[src/rtl/branch_pkg.sv]
// Shared constants for the branch resolve controller: branch funct3 codes and FSM encoding.
package branch_pkg;

  localparam int unsigned XLEN_DEFAULT = 32;

  localparam logic [2:0] BEQ  = 3'b000;
  localparam logic [2:0] BNE  = 3'b001;
  localparam logic [2:0] BLT  = 3'b100;
  localparam logic [2:0] BGE  = 3'b101;
  localparam logic [2:0] BLTU = 3'b110;
  localparam logic [2:0] BGEU = 3'b111;

  typedef enum logic [1:0] {
    IDLE = 2'd0,
    CMP  = 2'd1,
    RESP = 2'd2
  } state_e;

  // funct3 010/011 are reserved in the branch opcode space.
  function automatic logic is_illegal_f3(input logic [2:0] f3);
    return f3[2:1] == 2'b01;
  endfunction

endpackage

[src/rtl/branch_resolve_ctrl_if.sv]
// Request/compare/response bundle of the branch resolve controller.
// Stat counter signals exist only when BRANCH_STATS_EN is defined.
interface branch_resolve_ctrl_if #(
  parameter int unsigned XLEN = 32
`ifdef BRANCH_STATS_EN
  ,
  parameter int unsigned STAT_W = 32
`endif
);

  logic            req_valid;
  logic            req_ready;
  logic [2:0]      funct3;
  logic [XLEN-1:0] pc;
  logic [XLEN-1:0] imm;
  logic [XLEN-1:0] rs1_data;
  logic [XLEN-1:0] rs2_data;
  logic            flush;

  logic [XLEN-1:0] cmp_rs1;
  logic [XLEN-1:0] cmp_rs2;
  logic            BrUn;
  logic            BrLT;
  logic            BrEq;

  logic            resp_valid;
  logic            resp_ready;
  logic            resp_taken;
  logic [XLEN-1:0] resp_target;
  logic            PCSel;
  logic            resp_illegal;
  logic            resp_misalign;

`ifdef BRANCH_STATS_EN
  logic [STAT_W-1:0] stat_branches;
  logic [STAT_W-1:0] stat_taken;
`endif

  modport slave (
    input  req_valid, funct3, pc, imm, rs1_data, rs2_data, flush,
    input  BrLT, BrEq, resp_ready,
    output req_ready, cmp_rs1, cmp_rs2, BrUn,
    output resp_valid, resp_taken, resp_target, PCSel, resp_illegal, resp_misalign
`ifdef BRANCH_STATS_EN
    ,
    output stat_branches, stat_taken
`endif
  );

  modport master (
    output req_valid, funct3, pc, imm, rs1_data, rs2_data, flush,
    output BrLT, BrEq, resp_ready,
    input  req_ready, cmp_rs1, cmp_rs2, BrUn,
    input  resp_valid, resp_taken, resp_target, PCSel, resp_illegal, resp_misalign
`ifdef BRANCH_STATS_EN
    ,
    input  stat_branches, stat_taken
`endif
  );

endinterface

[src/rtl/branch_cond_decode.sv]
// Combinational branch condition decode: funct3 plus comparator flags to taken/illegal/unsigned.
module branch_cond_decode
  import branch_pkg::*;
(
  input  logic [2:0] funct3_i,
  input  logic       br_lt_i,
  input  logic       br_eq_i,
  output logic       taken_o,
  output logic       illegal_o,
  output logic       unsigned_sel_o
);

  assign unsigned_sel_o = funct3_i[1];

  always_comb begin
    taken_o   = 1'b0;
    illegal_o = 1'b0;
    unique case (funct3_i)
      BEQ:     taken_o = br_eq_i;
      BNE:     taken_o = ~br_eq_i;
      BLT:     taken_o = br_lt_i;
      BGE:     taken_o = ~br_lt_i;
      BLTU:    taken_o = br_lt_i;
      BGEU:    taken_o = ~br_lt_i;
      default: illegal_o = is_illegal_f3(funct3_i);
    endcase
  end

endmodule

[src/rtl/branch_resolve_ctrl.sv]
// Sequences the external Branch_comp for RV32I conditional branches: IDLE -> CMP -> RESP.
// Optional BRANCH_STATS_EN adds branch/taken handshake counters.
module branch_resolve_ctrl
  import branch_pkg::*;
#(
  parameter int unsigned XLEN = 32
`ifdef BRANCH_STATS_EN
  ,
  parameter int unsigned STAT_W = 32
`endif
) (
  input  logic                  clk,
  input  logic                  reset,
  branch_resolve_ctrl_if.slave  bus
);

  state_e          state_q;
  logic            req_ready_q;
  logic [2:0]      funct3_q;
  logic [XLEN-1:0] target_q;
  logic [XLEN-1:0] cmp_rs1_q;
  logic [XLEN-1:0] cmp_rs2_q;
  logic            brun_q;
  logic            resp_valid_q;
  logic            resp_taken_q;
  logic [XLEN-1:0] resp_target_q;
  logic            pcsel_q;
  logic            resp_illegal_q;
  logic            resp_misalign_q;

  logic [2:0] dec_f3;
  logic       dec_taken;
  logic       dec_illegal;
  logic       dec_unsigned;

  // In IDLE the decoder looks at the incoming funct3 so BrUn is ready for the CMP cycle.
  assign dec_f3 = (state_q == IDLE) ? bus.funct3 : funct3_q;

  branch_cond_decode u_cond_decode (
    .funct3_i       (dec_f3),
    .br_lt_i        (bus.BrLT),
    .br_eq_i        (bus.BrEq),
    .taken_o        (dec_taken),
    .illegal_o      (dec_illegal),
    .unsigned_sel_o (dec_unsigned)
  );

  always_ff @(posedge clk or posedge reset) begin
    if (reset) begin
      state_q         <= IDLE;
      req_ready_q     <= 1'b1;
      funct3_q        <= '0;
      target_q        <= '0;
      cmp_rs1_q       <= '0;
      cmp_rs2_q       <= '0;
      brun_q          <= 1'b0;
      resp_valid_q    <= 1'b0;
      resp_taken_q    <= 1'b0;
      resp_target_q   <= '0;
      pcsel_q         <= 1'b0;
      resp_illegal_q  <= 1'b0;
      resp_misalign_q <= 1'b0;
    end else begin
      unique case (state_q)
        IDLE: begin
          // flush has no meaning here; a request is accepted regardless.
          if (bus.req_valid) begin
            funct3_q    <= bus.funct3;
            target_q    <= bus.pc + bus.imm;
            cmp_rs1_q   <= bus.rs1_data;
            cmp_rs2_q   <= bus.rs2_data;
            brun_q      <= dec_unsigned;
            req_ready_q <= 1'b0;
            state_q     <= CMP;
          end
        end
        CMP: begin
          if (bus.flush) begin
            req_ready_q <= 1'b1;
            state_q     <= IDLE;
          end else begin
            resp_valid_q    <= 1'b1;
            resp_taken_q    <= dec_taken;
            resp_target_q   <= target_q;
            pcsel_q         <= dec_taken;
            resp_illegal_q  <= dec_illegal;
            resp_misalign_q <= dec_taken & (target_q[1:0] != 2'b00);
            state_q         <= RESP;
          end
        end
        RESP: begin
          if (bus.flush || bus.resp_ready) begin
            resp_valid_q    <= 1'b0;
            resp_taken_q    <= 1'b0;
            resp_target_q   <= '0;
            pcsel_q         <= 1'b0;
            resp_illegal_q  <= 1'b0;
            resp_misalign_q <= 1'b0;
            req_ready_q     <= 1'b1;
            state_q         <= IDLE;
          end
        end
        default: begin
          req_ready_q <= 1'b1;
          state_q     <= IDLE;
        end
      endcase
    end
  end

  assign bus.req_ready     = req_ready_q;
  assign bus.cmp_rs1       = cmp_rs1_q;
  assign bus.cmp_rs2       = cmp_rs2_q;
  assign bus.BrUn          = brun_q;
  assign bus.resp_valid    = resp_valid_q;
  assign bus.resp_taken    = resp_taken_q;
  assign bus.resp_target   = resp_target_q;
  assign bus.PCSel         = pcsel_q;
  assign bus.resp_illegal  = resp_illegal_q;
  assign bus.resp_misalign = resp_misalign_q;

`ifdef BRANCH_STATS_EN
  logic [STAT_W-1:0] stat_branches_q;
  logic [STAT_W-1:0] stat_taken_q;
  logic              resp_fire;

  // A flush in the same cycle as resp_ready cancels the handshake.
  assign resp_fire = resp_valid_q & bus.resp_ready & ~bus.flush;

  always_ff @(posedge clk or posedge reset) begin
    if (reset) begin
      stat_branches_q <= '0;
      stat_taken_q    <= '0;
    end else if (resp_fire) begin
      stat_branches_q <= stat_branches_q + STAT_W'(1);
      if (resp_taken_q) begin
        stat_taken_q <= stat_taken_q + STAT_W'(1);
      end
    end
  end

  assign bus.stat_branches = stat_branches_q;
  assign bus.stat_taken    = stat_taken_q;
`endif

endmodule

[src/flat_wrapper.sv]
// flat-port wrapper written by rule: the top's interface ports become plain ports
module branch_resolve_ctrl_flat import branch_pkg::*;
#(
  parameter int unsigned XLEN = 32

)
  (clk, reset, bus_req_valid, bus_funct3, bus_pc, bus_imm, bus_rs1_data, bus_rs2_data, bus_flush, bus_BrLT, bus_BrEq, bus_resp_ready, bus_req_ready, bus_cmp_rs1, bus_cmp_rs2, bus_BrUn, bus_resp_valid, bus_resp_taken, bus_resp_target, bus_PCSel, bus_resp_illegal, bus_resp_misalign);
  branch_resolve_ctrl_if #(.XLEN(XLEN)) bus_i ();
  input  logic clk;
  input  logic reset;
  input wire logic [$bits(bus_i.req_valid)-1:0] bus_req_valid;
  input wire logic [$bits(bus_i.funct3)-1:0] bus_funct3;
  input wire logic [$bits(bus_i.pc)-1:0] bus_pc;
  input wire logic [$bits(bus_i.imm)-1:0] bus_imm;
  input wire logic [$bits(bus_i.rs1_data)-1:0] bus_rs1_data;
  input wire logic [$bits(bus_i.rs2_data)-1:0] bus_rs2_data;
  input wire logic [$bits(bus_i.flush)-1:0] bus_flush;
  input wire logic [$bits(bus_i.BrLT)-1:0] bus_BrLT;
  input wire logic [$bits(bus_i.BrEq)-1:0] bus_BrEq;
  input wire logic [$bits(bus_i.resp_ready)-1:0] bus_resp_ready;
  output wire logic [$bits(bus_i.req_ready)-1:0] bus_req_ready;
  output wire logic [$bits(bus_i.cmp_rs1)-1:0] bus_cmp_rs1;
  output wire logic [$bits(bus_i.cmp_rs2)-1:0] bus_cmp_rs2;
  output wire logic [$bits(bus_i.BrUn)-1:0] bus_BrUn;
  output wire logic [$bits(bus_i.resp_valid)-1:0] bus_resp_valid;
  output wire logic [$bits(bus_i.resp_taken)-1:0] bus_resp_taken;
  output wire logic [$bits(bus_i.resp_target)-1:0] bus_resp_target;
  output wire logic [$bits(bus_i.PCSel)-1:0] bus_PCSel;
  output wire logic [$bits(bus_i.resp_illegal)-1:0] bus_resp_illegal;
  output wire logic [$bits(bus_i.resp_misalign)-1:0] bus_resp_misalign;
  assign bus_i.req_valid = bus_req_valid;
  assign bus_i.funct3 = bus_funct3;
  assign bus_i.pc = bus_pc;
  assign bus_i.imm = bus_imm;
  assign bus_i.rs1_data = bus_rs1_data;
  assign bus_i.rs2_data = bus_rs2_data;
  assign bus_i.flush = bus_flush;
  assign bus_i.BrLT = bus_BrLT;
  assign bus_i.BrEq = bus_BrEq;
  assign bus_i.resp_ready = bus_resp_ready;
  assign bus_req_ready = bus_i.req_ready;
  assign bus_cmp_rs1 = bus_i.cmp_rs1;
  assign bus_cmp_rs2 = bus_i.cmp_rs2;
  assign bus_BrUn = bus_i.BrUn;
  assign bus_resp_valid = bus_i.resp_valid;
  assign bus_resp_taken = bus_i.resp_taken;
  assign bus_resp_target = bus_i.resp_target;
  assign bus_PCSel = bus_i.PCSel;
  assign bus_resp_illegal = bus_i.resp_illegal;
  assign bus_resp_misalign = bus_i.resp_misalign;
  branch_resolve_ctrl #(.XLEN(XLEN)) u_core (.clk(clk), .reset(reset), .bus(bus_i));
endmodule
[config.mk]
export PLATFORM = ihp-sg13g2
export DESIGN_NAME = branch_resolve_ctrl_flat
export DESIGN_NICKNAME = d
export VERILOG_FILES = /design/src/rtl/branch_pkg.sv /design/src/rtl/branch_resolve_ctrl_if.sv /design/src/rtl/branch_cond_decode.sv /design/src/rtl/branch_resolve_ctrl.sv /design/src/flat_wrapper.sv
export SDC_FILE = /design/constraint.sdc
export NUM_CORES = 1
export LEC_CHECK = 0
export BUFFER_PORTS_ARGS = -buffer_cell sg13g2_buf_2
export CAP_MARGIN = 40
export CELL_PAD_IN_SITES_DETAIL_PLACEMENT = 0
export CELL_PAD_IN_SITES_GLOBAL_PLACEMENT = 1
export CORE_ASPECT_RATIO = 1.25
export CORE_UTILIZATION = 45
export CTS_BUF_LIST = sg13g2_buf_8
export DETAILED_ROUTE_END_ITERATION = 8
export GPL_ROUTABILITY_DRIVEN = 0
export PLACE_DENSITY = 0.9
export SLEW_MARGIN = 20
export SYNTH_ARGS = -nofsm -noshare
export SYNTH_HDL_FRONTEND = slang
export SYNTH_HIERARCHICAL = 1
export SYNTH_SLANG_ARGS = --single-unit
[constraint.sdc]
create_clock -name clk -period 4.4 [get_ports clk]
set_input_delay 0.44 -clock clk [delete_from_list [all_inputs] [get_ports clk]]
set_output_delay 0.44 -clock clk [all_outputs]
set_load 0.02 [all_outputs]
# --- Word-level counts from Yosys, hierarchy flattened ---
# Index checks and enable logic that the tools add are counted.
# Widths: inputs -> output; s select.
totals:
  input_bits: 138
  ff_bits: 139
  elab_cells: 63
  out_inout_bits: 103
classes:
  add_sub_neg: 1
  muxes: 23
  n_reduce_logical: 12
  n_bitwise: 3
  eq_ne: 12
op_table:
  columns: ["cell", "count"]
  rows:
  - ["$mux 32", 2]
  - ["$pmux 32 s2", 1]
  - ["$add 32x32->32", 1]
  - ["$eq 3x3->1 const B", 4]
  - ["$mux 1", 9]
  - ["$pmux 1 s2", 4]
  - ["$mux 2", 3]
  - ["$ne 2x2->1 const B", 3]
  - ["$pmux 2 s3", 1]
  - ["$reduce_and 3->1", 2]
  - ["$reduce_or 6->1", 1]
  - ["$eq 2x1->1 const B", 2]
  - ["$pmux 1 s4", 1]
  - ["$reduce_and 2->1", 2]
  - ["$reduce_bool 2->1", 2]
  - ["$reduce_or 2->1", 2]
  - ["$eq 3x1->1 const B", 1]
  - ["$logic_not 3->1", 1]
  - ["$mux 3", 1]
  - ["$pmux 1 s3", 1]
  - ["$eq 2x2->1 const B", 1]
  - ["$logic_not 2->1", 1]
  - ["$ne 2x1->1 const B", 1]
  - ["$not 1->1", 2]
  - ["2 further kinds", 2]

# --- Depth between registers and ports, before layout ---
# Gate-level depths: netlist (run 1).
depth:
  ltp_word: 8
  ltp_mapped: 13
  mapped_depth_nobuf: 12

# --- Hierarchy ---
# Netlist (run 1), hierarchy kept.
by_module_without_submodules:
  columns: ["mod", "cells_per_inst", "seq_area_each_um2", "area_per_inst_um2", "n_inst"]
  rows:
  - ["branch_resolve_ctrl", 664, 6809.4, 12409.0, 1]
  - ["branch_cond_decode", 6, 0.0, 67.1, 1]

# --- Worst setup path before layout (run 1) ---
# No wires, ideal clock.
synth_timing:
  path_kind: "input to register"
  from: "input bus_imm[11]"
  to: "register u_core.target_q[30]"
  required_time_ns: 4.272
  path_buffers: 1
  stages: 13
  setup_ns: 0.128
  arrival_ns: 1.982
  setup_slack_ns: 2.291
  cell_sequence: "buf_8 a21o_1 a221oi_1 a221oi_1 o21ai_1 nand3_1 a21o_1 a21o_1 a21o_2 o21ai_1 a21oi_2 nor4_1 nor4_2"
synth_between:
  elab_chain_len: 1
synth_lines:
  columns: ["item", "line", "rtl"]
  rows:
  - ["start, declared", "flat_wrapper.sv:14", "input wire logic [$bits(bus_i.imm)-1:0] bus_imm;"]
  - ["$add 32x32->32", "branch_resolve_ctrl.sv:69", "target_q <= bus.pc + bus.imm;"]
  - ["end signal, assigned", "branch_resolve_ctrl.sv:69", null]
  - ["end, declared", "branch_resolve_ctrl.sv:20", "logic [XLEN-1:0] target_q;"]
# Every way passes these cells.
# A chain may end at the register's enable or synchronous reset.

# --- Worst setup path in the final report (run 1) ---
layout_timing:
  from: "register u_core.state_q[0]"
  to: "register u_core.cmp_rs2_q[14], in the netlist u_core/bus.cmp_rs2[14]"
layout_between:
  elab_chain_len: 2
layout_lines:
  columns: ["item", "line", "rtl"]
  rows:
  - ["start, declared", "branch_resolve_ctrl.sv:17", "state_e state_q;"]
  - ["start signal, assigned", "branch_resolve_ctrl.sv:50", "state_q <= IDLE;"]
  - ["start signal, assigned", "branch_resolve_ctrl.sv:74", "state_q <= CMP;"]
  - ["start signal, assigned", "branch_resolve_ctrl.sv:80", "state_q <= IDLE;"]
  - ["$logic_not 2->1", "branch_resolve_ctrl.sv:64", "unique case (state_q)"]
  - ["$reduce_and 2->1 (no line)", null, null]
  - ["end signal, assigned", "branch_resolve_ctrl.sv:71", "cmp_rs2_q <= bus.rs2_data;"]
  - ["end, declared", "branch_resolve_ctrl.sv:22", "logic [XLEN-1:0] cmp_rs2_q;"]
# Every way passes these cells.

==> flow_summary_export.csv, run 1 <==
group,metric,value,unit
grt,overflow,0,
route,drc_errors,0,
clocking,post_cts_resized,0,
synth,synth_top_area_share,54.58,%
cells_and_area,fin_nets,1114,
floorplan,die_h,221.2,um
worst_setup_path,path_class,"reg2reg",
cells_and_area,multi_input_area,0.005073,mm2
synth,syn-cell-area,0.01248,mm2
sta,setup_viol,0,
power_and_ir_drop,leakagePower,793.5,nW
grt,grt_use_total,8.683,%
clocking,cts_tree,"done",
status,outcome,"finished, violations left",
floorplan,die_w,183.9,um
clocking,clkTransAtPathRegs,0.02,ns
clocking,clockBufferDepth,3,
floorplan,well_tap_count,0,
clocking,clock_sinks,139,
cells_and_area,layout_common_cells,"buf_2 (240), dfrbpq_1 (139), mux2_1 (74)",
route,wl_per_cell,27.07,um
power_and_ir_drop,p_total,0.004213,W
run,max_cap_viol_count,0,
power_and_ir_drop,ir_drop,0.001872,V
min_path,hold_class,"reg2reg",
sta,fin_crit_sh,53.11,%
worst_setup_path,start_kind,"register",
worst_setup_path,crit_arrival,2.52,ns
placed_design,dpl.cell_count,925,
placed_design,dpl.hpwl,21800,um
sta,finalSetupTns,0,ns
worst_setup_path,crit_top_cell,"buf_1",
floorplan,core-area,0.02691,mm2
floorplan,start_util,46.37,%
cells_and_area,ff_latch_area,0.006809,mm2
synth,ys_top_cells_by_area,"dfrbpq_1 (55%), mux2_1 (11%), o21ai_1 (4.9%)",
cells_and_area,final_common_cell,"buf_2",
worst_setup_path,slowest_stage,"nand2_1",
floorplan,ios,241,
clocking,postCtsSetupBuffers,0,
status,violations,"max-fanout violations",
grt,antenna_found_initial,0,
synth,ys_types,31,
cells_and_area,antenna_cells,0,
clocking,numCtsBuffers,49,
synth,ys_seq_elements,139,
sta,worstMarginPinSlew,0.3986,ns
clocking,cts_hold_buf,0,
cells_and_area,fillers,1414,
route,vias,5648,
floorplan,die-area,0.04068,mm2
grt,grt_use_metal3,14.91,%
sta,hold_violations,0,
route,routed_via_density,5.734,
sta,fin_crit,2.337,ns
sta,relSlewSlack,84.10,%
grt,gr-max-usage-layer,"Metal2",
synth,synth_area_per_cell,18.62,um2
cells_and_area,final_util,59.26,%
synth,yosysWarnings,5,
route,ant_nets,0,
sta,drv_fanout,1,
worst_setup_path,end_kind,"register",
worst_setup_path,required,4.58,ns
placed_design,io_buffers,240,
synth,syn-num-nets,808,
power_and_ir_drop,power_per_cell_area,264.2,mW/mm2
clocking,htree_levels,5,
synth,synth_top_area_cell,"dfrbpq_1",
grt,grt_pass1_wl,40220,um
grt,first_global_vias,5869,
cells_and_area,area_delta_synth_final,27.80,%
synth,synthCells,670,
floorplan,rows,48,
cells_and_area,instances_no_fill,985,
synth,synth_seq_area_share,54.58,%
grt,use_metal4,0.09946,%
sta,fmax,0.4280,GHz
clocking,worstSkewPairLatency,0.30,ns
route,first_iter_violations,226,
route,drtPass1Iterations,4,
grt,grtUsagemetal2,20.23,%
worst_setup_path,cpPeakStageDelay,0.31,ns
grt,grt_max_degree,17,
worst_setup_path,cp_cell_sequence,"nor2_1 > nand2_1 > inv_1 > buf_1 > buf_1 > buf_1 > buf_1 > mux2_1",
worst_setup_path,crit_fanout,8,
sta,fin_worst_skew,0.003738,ns
route,routed_wl,26670,um
clocking,clockRootBuffer,"buf_8",
sta,slew_viol_final,0,
sta,rsz0062_at_grt,"no",
cells_and_area,drive_gt1_share,29.95,%
[worst max-delay path: cells and delay by family (launching register included)]
kind                   cells  cell delay, ns
DFF                        1            0.21
buffers and inverters      5            1.23
and+or+nand+nor            2            0.56
muxes                      1            0.21
[where the power goes]
group          switching [W]  total (W)  internal (W)
clock               0.000404    0.00122      0.000820
combinational       0.000423   0.000762      0.000339
sequential          0.000110    0.00223       0.00212
[cell families after synthesis]
group	synth area share, %
simple gates	9.816
mux	10.76
compound gates	12.63
flops	54.58
buf+inv	4.770
xor+xnor	7.446
[layout make-up]
class,instances,area share (%)
clock buffer,49,7.248
clock inverter,11,0.3755
inverter,58,1.980
multi-input combinational,439,31.81
sequential,139,42.70
timing repair buffer,289,15.88
[metrics by stage]
step	hold WS [ns]	setup WS [ns]	area, um2
after floorplan	0.2634	1.380	12480
after global placement	0.2711	2.036	14730
after detailed placement	0.2763	1.994	14730
after CTS	0.2796	1.996	15950
after global routing	0.2855	1.817	15950
final	0.2798	2.063	15950
[flip-flops by register name, summed over array words and instances (netlist names), 2 cells and up]
register and cells:
u_core/funct3_q 3, u_core/state_q 2, u_core/bus.cmp_rs2 32, u_core/bus.cmp_rs1 32
u_core/target_q 32, u_core/bus.resp_target 32
[synthesized netlist by cell type (all sizes together)]
cell,count
dfrbpq,139
mux2,74
o21ai,68
inv,58
nand2,58
a22oi,39
xnor2,37
buf,34
nor2,32
a21oi,28
xor2,27
and2,11
a21o,10
a221oi,9
nand3,8
nor3,8
nand2b,7
nor2b,7
nand4,4
and4,3
or2,3
and3,2
nor4,2
nand3b,1
or4,1
[routing by layer]
metal / wire [um] / vias up / part of all wire [%]
Metal3: 13140 / 56 / 49
Metal1: - / 3032 / -
Metal5: 0 / - / 0
Metal4: 236 / 0 / 0.89
Metal2: 13290 / 2560 / 50
[final timing paths]
| kind | slack [ns] | start | cells past startpoint | endpoint |
|---|---|---|---|---|
| worst max-delay path | 2.06 | u_core/state_q[0]$_DFFE_PP0P_ | 8 | u_core/bus.cmp_rs2[14]$_DFFE_PP0P_ |
| worst min-delay path | 0.28 | u_core/bus.resp_misalign$_DFFE_PP0P_ | 2 | u_core/bus.resp_misalign$_DFFE_PP0P_ |
| worst max register to register | 2.06 | u_core/state_q[0]$_DFFE_PP0P_ | 8 | u_core/bus.cmp_rs2[14]$_DFFE_PP0P_ |
| worst min register to register | 0.28 | u_core/bus.resp_misalign$_DFFE_PP0P_ | 2 | u_core/bus.resp_misalign$_DFFE_PP0P_ |
| max in group asynchronous | 2.76 | reset | 7 | u_core/bus.cmp_rs2[29]$_DFFE_PP0P_ |
| min in group asynchronous | 0.46 | reset | 2 | u_core/bus.cmp_rs2[9]$_DFFE_PP0P_ |
Note: power is estimated with default switching activity, not from simulation.
==> run 2: changes to the inputs <==
--- a/config.mk
+++ b/config.mk
@@ -10,11 +10,11 @@
 export CELL_PAD_IN_SITES_DETAIL_PLACEMENT = 0
 export CELL_PAD_IN_SITES_GLOBAL_PLACEMENT = 1
 export CORE_ASPECT_RATIO = 1.25
-export CORE_UTILIZATION = 45
+export CORE_UTILIZATION = 42
 export CTS_BUF_LIST = sg13g2_buf_8
 export DETAILED_ROUTE_END_ITERATION = 8
 export GPL_ROUTABILITY_DRIVEN = 0
-export PLACE_DENSITY = 0.9
+export PLACE_DENSITY = 0.84
 export SLEW_MARGIN = 20
 export SYNTH_ARGS = -nofsm -noshare
 export SYNTH_HDL_FRONTEND = slang
==> constraint.sdc (replaced) <==
create_clock -name clk -period 2.45 [get_ports clk]
set_input_delay 0.245 -clock clk [delete_from_list [all_inputs] [get_ports clk]]
set_output_delay 0.245 -clock clk [all_outputs]
set_load 0.02 [all_outputs]
==> run 2 against run 1 <==
  * The run still ends with max-fanout violations unresolved
  * Sequential cell count unchanged
  * Setup slack got worse by 1.6 ns
  * Clock-buffer cell count unchanged
  * Critical endpoint is now u_core/bus.cmp_rs1[21]$_DFFE_PP0P_
==> flow_summary_export.csv, run 2 (synthesis gave the netlist of run 1 again) <==
group,metric,value,unit
status,outcome,"finished, violations left",
status,violations,"max-fanout violations",
sta,hold_violations,0,
grt,grt_use_total,8.340,%
floorplan,die_w,189.2,um
sta,drv_fanout,1,
route,ant_nets,0,
cells_and_area,fin_nets,1121,
cells_and_area,ff_latch_area,0.006809,mm2
sta,fmax,0.5159,GHz
floorplan,core-area,0.02903,mm2
route,wl_per_cell,27.19,um
cells_and_area,final_common_cell,"buf_2",
power_and_ir_drop,power_per_cell_area,473.0,mW/mm2
clocking,worstSkewPairLatency,0.30,ns
worst_setup_path,crit_arrival,2.11,ns
worst_setup_path,r2r_end,"u_core/bus.cmp_rs1[21]$_DFFE_PP0P_",
worst_setup_path,r2r_slack,0.51,ns
sta,relSlewSlack,86.93,%
worst_setup_path,path_class,"reg2reg",
min_path,worstHoldPathCells,2,
clocking,clock_sinks,139,
worst_setup_path,end_kind,"register",
min_path,worstHoldStart,"bus_flush",
min_path,min_to,"u_core/state_q[1]$_DFFE_PP0P_",
floorplan,ios,241,
clocking,cts_tree,"done",
power_and_ir_drop,p_total,0.007570,W
grt,first_global_vias,5974,
route,routed_wl,26970,um
clocking,numCtsBuffers,49,
clocking,cts_hold_buf,0,
sta,worstMarginPinSlew,0.3277,ns
worst_setup_path,required,2.63,ns
placed_design,dpl.hpwl,21780,um
grt,grt_pass1_wl,41030,um
grt,overflow,0,
worst_setup_path,start_kind,"register",
floorplan,die_h,227.7,um
sta,fin_worst_skew,0.005939,ns
cells_and_area,multi_input_area,0.005073,mm2
floorplan,start_util,42.98,%
worst_setup_path,worstRegToRegCells,7,
run,max_cap_viol_count,0,
power_and_ir_drop,leakagePower,930.3,nW
cells_and_area,layout_common_cells,"buf_2 (243), dfrbpq_1 (139), mux2_1 (74)",
power_and_ir_drop,ir_drop,0.005103,V
clocking,clockRootBuffer,"buf_8",
floorplan,well_tap_count,0,
route,drc_errors,0,
clocking,clockBufferDepth,3,
cells_and_area,drive_gt1_share,30.14,%
sta,fin_crit,1.938,ns
worst_setup_path,crit_fanout,8,
route,drtPass1Iterations,4,
sta,slew_viol_final,0,
clocking,clkTransAtPathRegs,0.02,ns
sta,timing.final.ws_setup,0.5117,ns
sta,timing.hold.ws,0.1051,ns
route,vias,5690,
sta,rsz0062_at_grt,"no",
clocking,htree_levels,5,
sta,finalSetupTns,0,ns
placed_design,io_buffers,240,
min_path,hold_class,"in2reg",
grt,antenna_found_initial,0,
placed_design,dp_slack,0.2561,ns
sta,setup_viol,0,
floorplan,die-area,0.04307,mm2
route,first_iter_violations,255,
sta,fin_crit_sh,79.11,%
route,routed_via_density,5.736,
grt,grt_max_degree,17,
cells_and_area,fillers,1570,
clocking,postCtsSetupBuffers,0,
worst_setup_path,reg2reg_from,"u_core/state_q[0]$_DFFE_PP0P_",
cells_and_area,area_delta_synth_final,28.27,%
cells_and_area,antenna_cells,0,
clocking,post_cts_resized,0,
floorplan,rows,50,
run 2: cell count changes in the layout (fill, tap and decap cells not counted), sizes merged:
cell and delta:
buf +7
run 2: cell type report:
class | instances | share of cell area (%)
flip-flops and latches | 139 | 42.55
clock inverters | 11 | 0.3741
clock buffers | 49 | 7.221
inverters | 58 | 1.984
repair buffers | 296 | 16.18
multi-input cells | 439 | 31.70
run 2: routing by layer:
layer	part of all wire [%]	global-route usage [%]	up-vias	routed length (um)
Metal1	-	-	3042	-
Metal2	50	19.50	2611	13510
Metal3	49	14.38	37	13190
Metal4	0.99	0	0	268
Metal5	0	0	-	0
run 2: worst max-delay path by stage:
stage	startpoint	endpoint	slack (ns)	cells past startpoint
2_1_floorplan	bus_imm[11]	u_core/target_q[30]$_DFFE_PP0P_	0.54	13
3_3_place_gp	bus_imm[2]	u_core/target_q[30]$_DFFE_PP0P_	0.29	13
3_5_place_dp	bus_imm[2]	u_core/target_q[30]$_DFFE_PP0P_	0.26	13
4_1_cts	u_core/state_q[0]$_DFFE_PP0P_	u_core/bus.cmp_rs2[24]$_DFFE_PP0P_	0.41	7
5_1_grt	u_core/state_q[0]$_DFFE_PP0P_	u_core/bus.cmp_rs1[20]$_DFFE_PP0P_	0.30	7
6_report	u_core/state_q[0]$_DFFE_PP0P_	u_core/bus.cmp_rs1[21]$_DFFE_PP0P_	0.51	7
run 2: power breakdown:
group	internal (W)	total [W]	switching, W
Sequential	0.00380	0.00399	0.000190
Combinational	0.000612	0.00137	0.000760
Clock	0.00147	0.00221	0.000731
run 2: critical path: stages (launching register included):
cell      delay, ns
dfrbpq_1       0.22
nor2_1         0.28
nand2_1        0.33
inv_1          0.16
buf_2          0.17
buf_1          0.20
buf_1          0.25
mux2_1         0.21
run 2: metrics by stage:
stage | instances | cell area, um2 | util (%)
after floorplan | 670 | 12480 | -
after global placement | 932 | 14790 | 50.94
after detailed placement | 932 | 14790 | 50.94
after CTS | 992 | 16000 | 55.13
after global routing | 992 | 16000 | 55.13
final | 992 | 16000 | 55.13
==> run 3: changes to the inputs <==
--- a/config.mk
+++ b/config.mk
@@ -10,11 +10,11 @@
 export CELL_PAD_IN_SITES_DETAIL_PLACEMENT = 0
 export CELL_PAD_IN_SITES_GLOBAL_PLACEMENT = 1
 export CORE_ASPECT_RATIO = 1.25
-export CORE_UTILIZATION = 42
+export CORE_UTILIZATION = 38
 export CTS_BUF_LIST = sg13g2_buf_8
 export DETAILED_ROUTE_END_ITERATION = 8
 export GPL_ROUTABILITY_DRIVEN = 0
-export PLACE_DENSITY = 0.84
+export PLACE_DENSITY = 0.81
 export SLEW_MARGIN = 20
 export SYNTH_ARGS = -nofsm -noshare
 export SYNTH_HDL_FRONTEND = slang
==> constraint.sdc (replaced) <==
create_clock -name clk -period 1.75 [get_ports clk]
set_input_delay 0.175 -clock clk [delete_from_list [all_inputs] [get_ports clk]]
set_output_delay 0.175 -clock clk [all_outputs]
set_load 0.02 [all_outputs]
==> run 3 against run 2 <==
  * The flow still finishes with violations (max-fanout violations)
  * Global-route usage fell by 0.47 points
  * Critical path depth rose by 8
  * Cell area up 5.6%
  * Via count increased by 5.2%
  * Utilization decreased by 3.0 points
  * Hold slack got worse by 0.069 ns
  * Clock-buffer cell count stayed put
  * Sequential share of layout area decreased by 2.3 points
  * Routed wire length is 3.2% higher
  * Highest routed layer unchanged
==> flow_summary_export.csv, run 3 (synthesis gave the netlist of run 1 again) <==
group,metric,value,unit
sta,timing.final.ws_setup,0.02572,ns
sta,setup_viol,0,
worst_setup_path,end_kind,"register",
worst_setup_path,required,1.92,ns
grt,grt_pass1_wl,42370,um
floorplan,start_util,38.50,%
placed_design,dpl.hpwl,22700,um
grt,first_global_vias,6183,
worst_setup_path,cp.buffers_inverters,3,
power_and_ir_drop,ir_drop,0.007135,V
cells_and_area,fin_nets,1226,
grt,grt_max_degree,17,
cells_and_area,ff_latch_area,0.006809,mm2
status,violations,"max-fanout violations",
route,ant_nets,0,
clocking,clock_sinks,139,
clocking,htree_levels,5,
worst_setup_path,start_kind,"input pin",
worst_setup_path,startpoint,"bus_pc[11]",
worst_setup_path,crit_fanout,4,
clocking,clockBufferDepth,3,
clocking,clkTransAtPathRegs,0.03,ns
placed_design,dp_slack,-0.2844,ns
grt,overflow,0,
route,drc_errors,0,
route,routed_via_density,5.455,
clocking,worstSkewPairLatency,0.30,ns
worst_setup_path,cpPeakStageDelay,0.19,ns
worst_setup_path,path_class,"in2reg",
sta,fin_worst_skew,0.006039,ns
sta,drv_fanout,1,
worst_setup_path,crit_arrival,1.90,ns
cells_and_area,fillers,1854,
min_path,worstHoldStart,"bus_flush",
floorplan,ios,241,
worst_setup_path,crit_family,"compound AO/OA/AOI/OAI gates",
cells_and_area,multi_input_area,0.005117,mm2
cells_and_area,final_common_cell,"buf_2",
clocking,clockRootBuffer,"buf_8",
power_and_ir_drop,p_total,0.01067,W
grt,antenna_found_initial,0,
route,wl_per_cell,25.36,um
route,routed_wl,27830,um
clocking,numCtsBuffers,49,
floorplan,die_h,237.6,um
placed_design,io_buffers,240,
power_and_ir_drop,leakagePower,1082,nW
route,vias,5984,
cells_and_area,final_util,52.18,%
cells_and_area,antenna_cells,0,
floorplan,rows,53,
floorplan,well_tap_count,0,
cells_and_area,drive_gt1_share,28.53,%
status,outcome,"finished, violations left",
run,max_cap_viol_count,0,
sta,rsz0062_at_grt,"yes",
min_path,hold_class,"in2reg",
cells_and_area,layout_common_cells,"buf_2 (245), buf_1 (151), dfrbpq_1 (139)",
sta,fin_crit_sh,98.53,%
floorplan,core-area,0.03241,mm2
worst_setup_path,crit_top_cell,"a21o_1",
floorplan,die_w,197.1,um
power_and_ir_drop,power_per_cell_area,631.2,mW/mm2
route,first_iter_violations,284,
clocking,cts_hold_buf,0,
sta,hold_violations,0,
cells_and_area,area_delta_synth_final,35.51,%
sta,slew_viol_final,0,
floorplan,die-area,0.04682,mm2
sta,fmax,0.5800,GHz
worst_setup_path,cp_cell_sequence,"buf_16 > a21o_1 > a221oi_1 > a221oi_1 > o21ai_1 > buf_2 > nand3_1 > a21o_1 > a21o_1 > a21o_2 > buf_1 > nor3_2 > mux2_1 > o21ai_1 > nor4_2",
sta,relSlewSlack,83.90,%
worst_setup_path,slowest_stage,"mux2_1",
grt,grt_use_total,7.871,%
sta,worstMarginPinSlew,0.4038,ns
sta,fin_crit,1.724,ns
worst_setup_path,reg2reg_from,"u_core/state_q[0]$_DFFE_PP0P_",
clocking,cts_tree,"done",
route,drtPass1Iterations,4,
run 3: cell count changes in the layout (fill, tap and decap cells not counted), sizes merged:
cell,previous run,this run
buf,345,450
run 3: path summary, 6_finish.rpt:
| path | to | slack (ns) | cells past startpoint |
|---|---|---|---|
| setup / recovery | u_core/target_q[30]$_DFFE_PP0P_ | 0.03 | 15 |
| hold / removal | u_core/state_q[1]$_DFFE_PP0P_ | 0.04 | 2 |
| hold reg to reg | u_core/target_q[19]$_DFFE_PP0P_ | 0.28 | 2 |
| max in group asynchronous | u_core/state_q[0]$_DFFE_PP0P_ | 1.08 | 4 |
| min in group asynchronous | u_core/bus.cmp_rs2[17]$_DFFE_PP0P_ | 0.32 | 3 |
| setup reg to reg | u_core/bus.cmp_rs1[11]$_DFFE_PP0P_ | 0.33 | 6 |
run 3: stage by stage:
stage                     cell area, um2  hold WS (ns)   TNS, ns  cells
after floorplan                    12530        0.2404   -0.1058    670
final                              16910       0.03624         0   1097
after detailed placement           15560        0.2769    -1.380   1033
after global placement             15560        0.2724    -1.189   1033
after global routing               16910       0.01879  -0.08728   1097
after CTS                          16780       0.02383         0   1093
run 3: area by class of cell:
class                   instances  area share, %
inverters                      58          1.878
clock buffers                  49          6.835
repair buffers                401          20.40
clock inverters                11         0.3541
flip-flops and latches        139          40.27
multi-input cells             439          30.26
run 3: repair_timing:
item                       CTS  global route
setup buffers                0             4
hold endpoints to repair     0             0
resized for setup            0            12
setup endpoints to repair    0             4
run 3: where the power goes:
group,internal [W],total [W],switching [W]
sequential,0.00532,0.00559,0.000263
clock,0.00206,0.00309,0.00103
combinational,0.000918,0.00200,0.00108
run 3: layer usage:
layer,global-route usage [%],vias to the layer above,wire length [um]
Metal5,0,-,0
Metal4,0.2118,0,480
Metal3,12.33,66,12480
Metal2,19.82,2655,14860
Metal1,-,3263,-
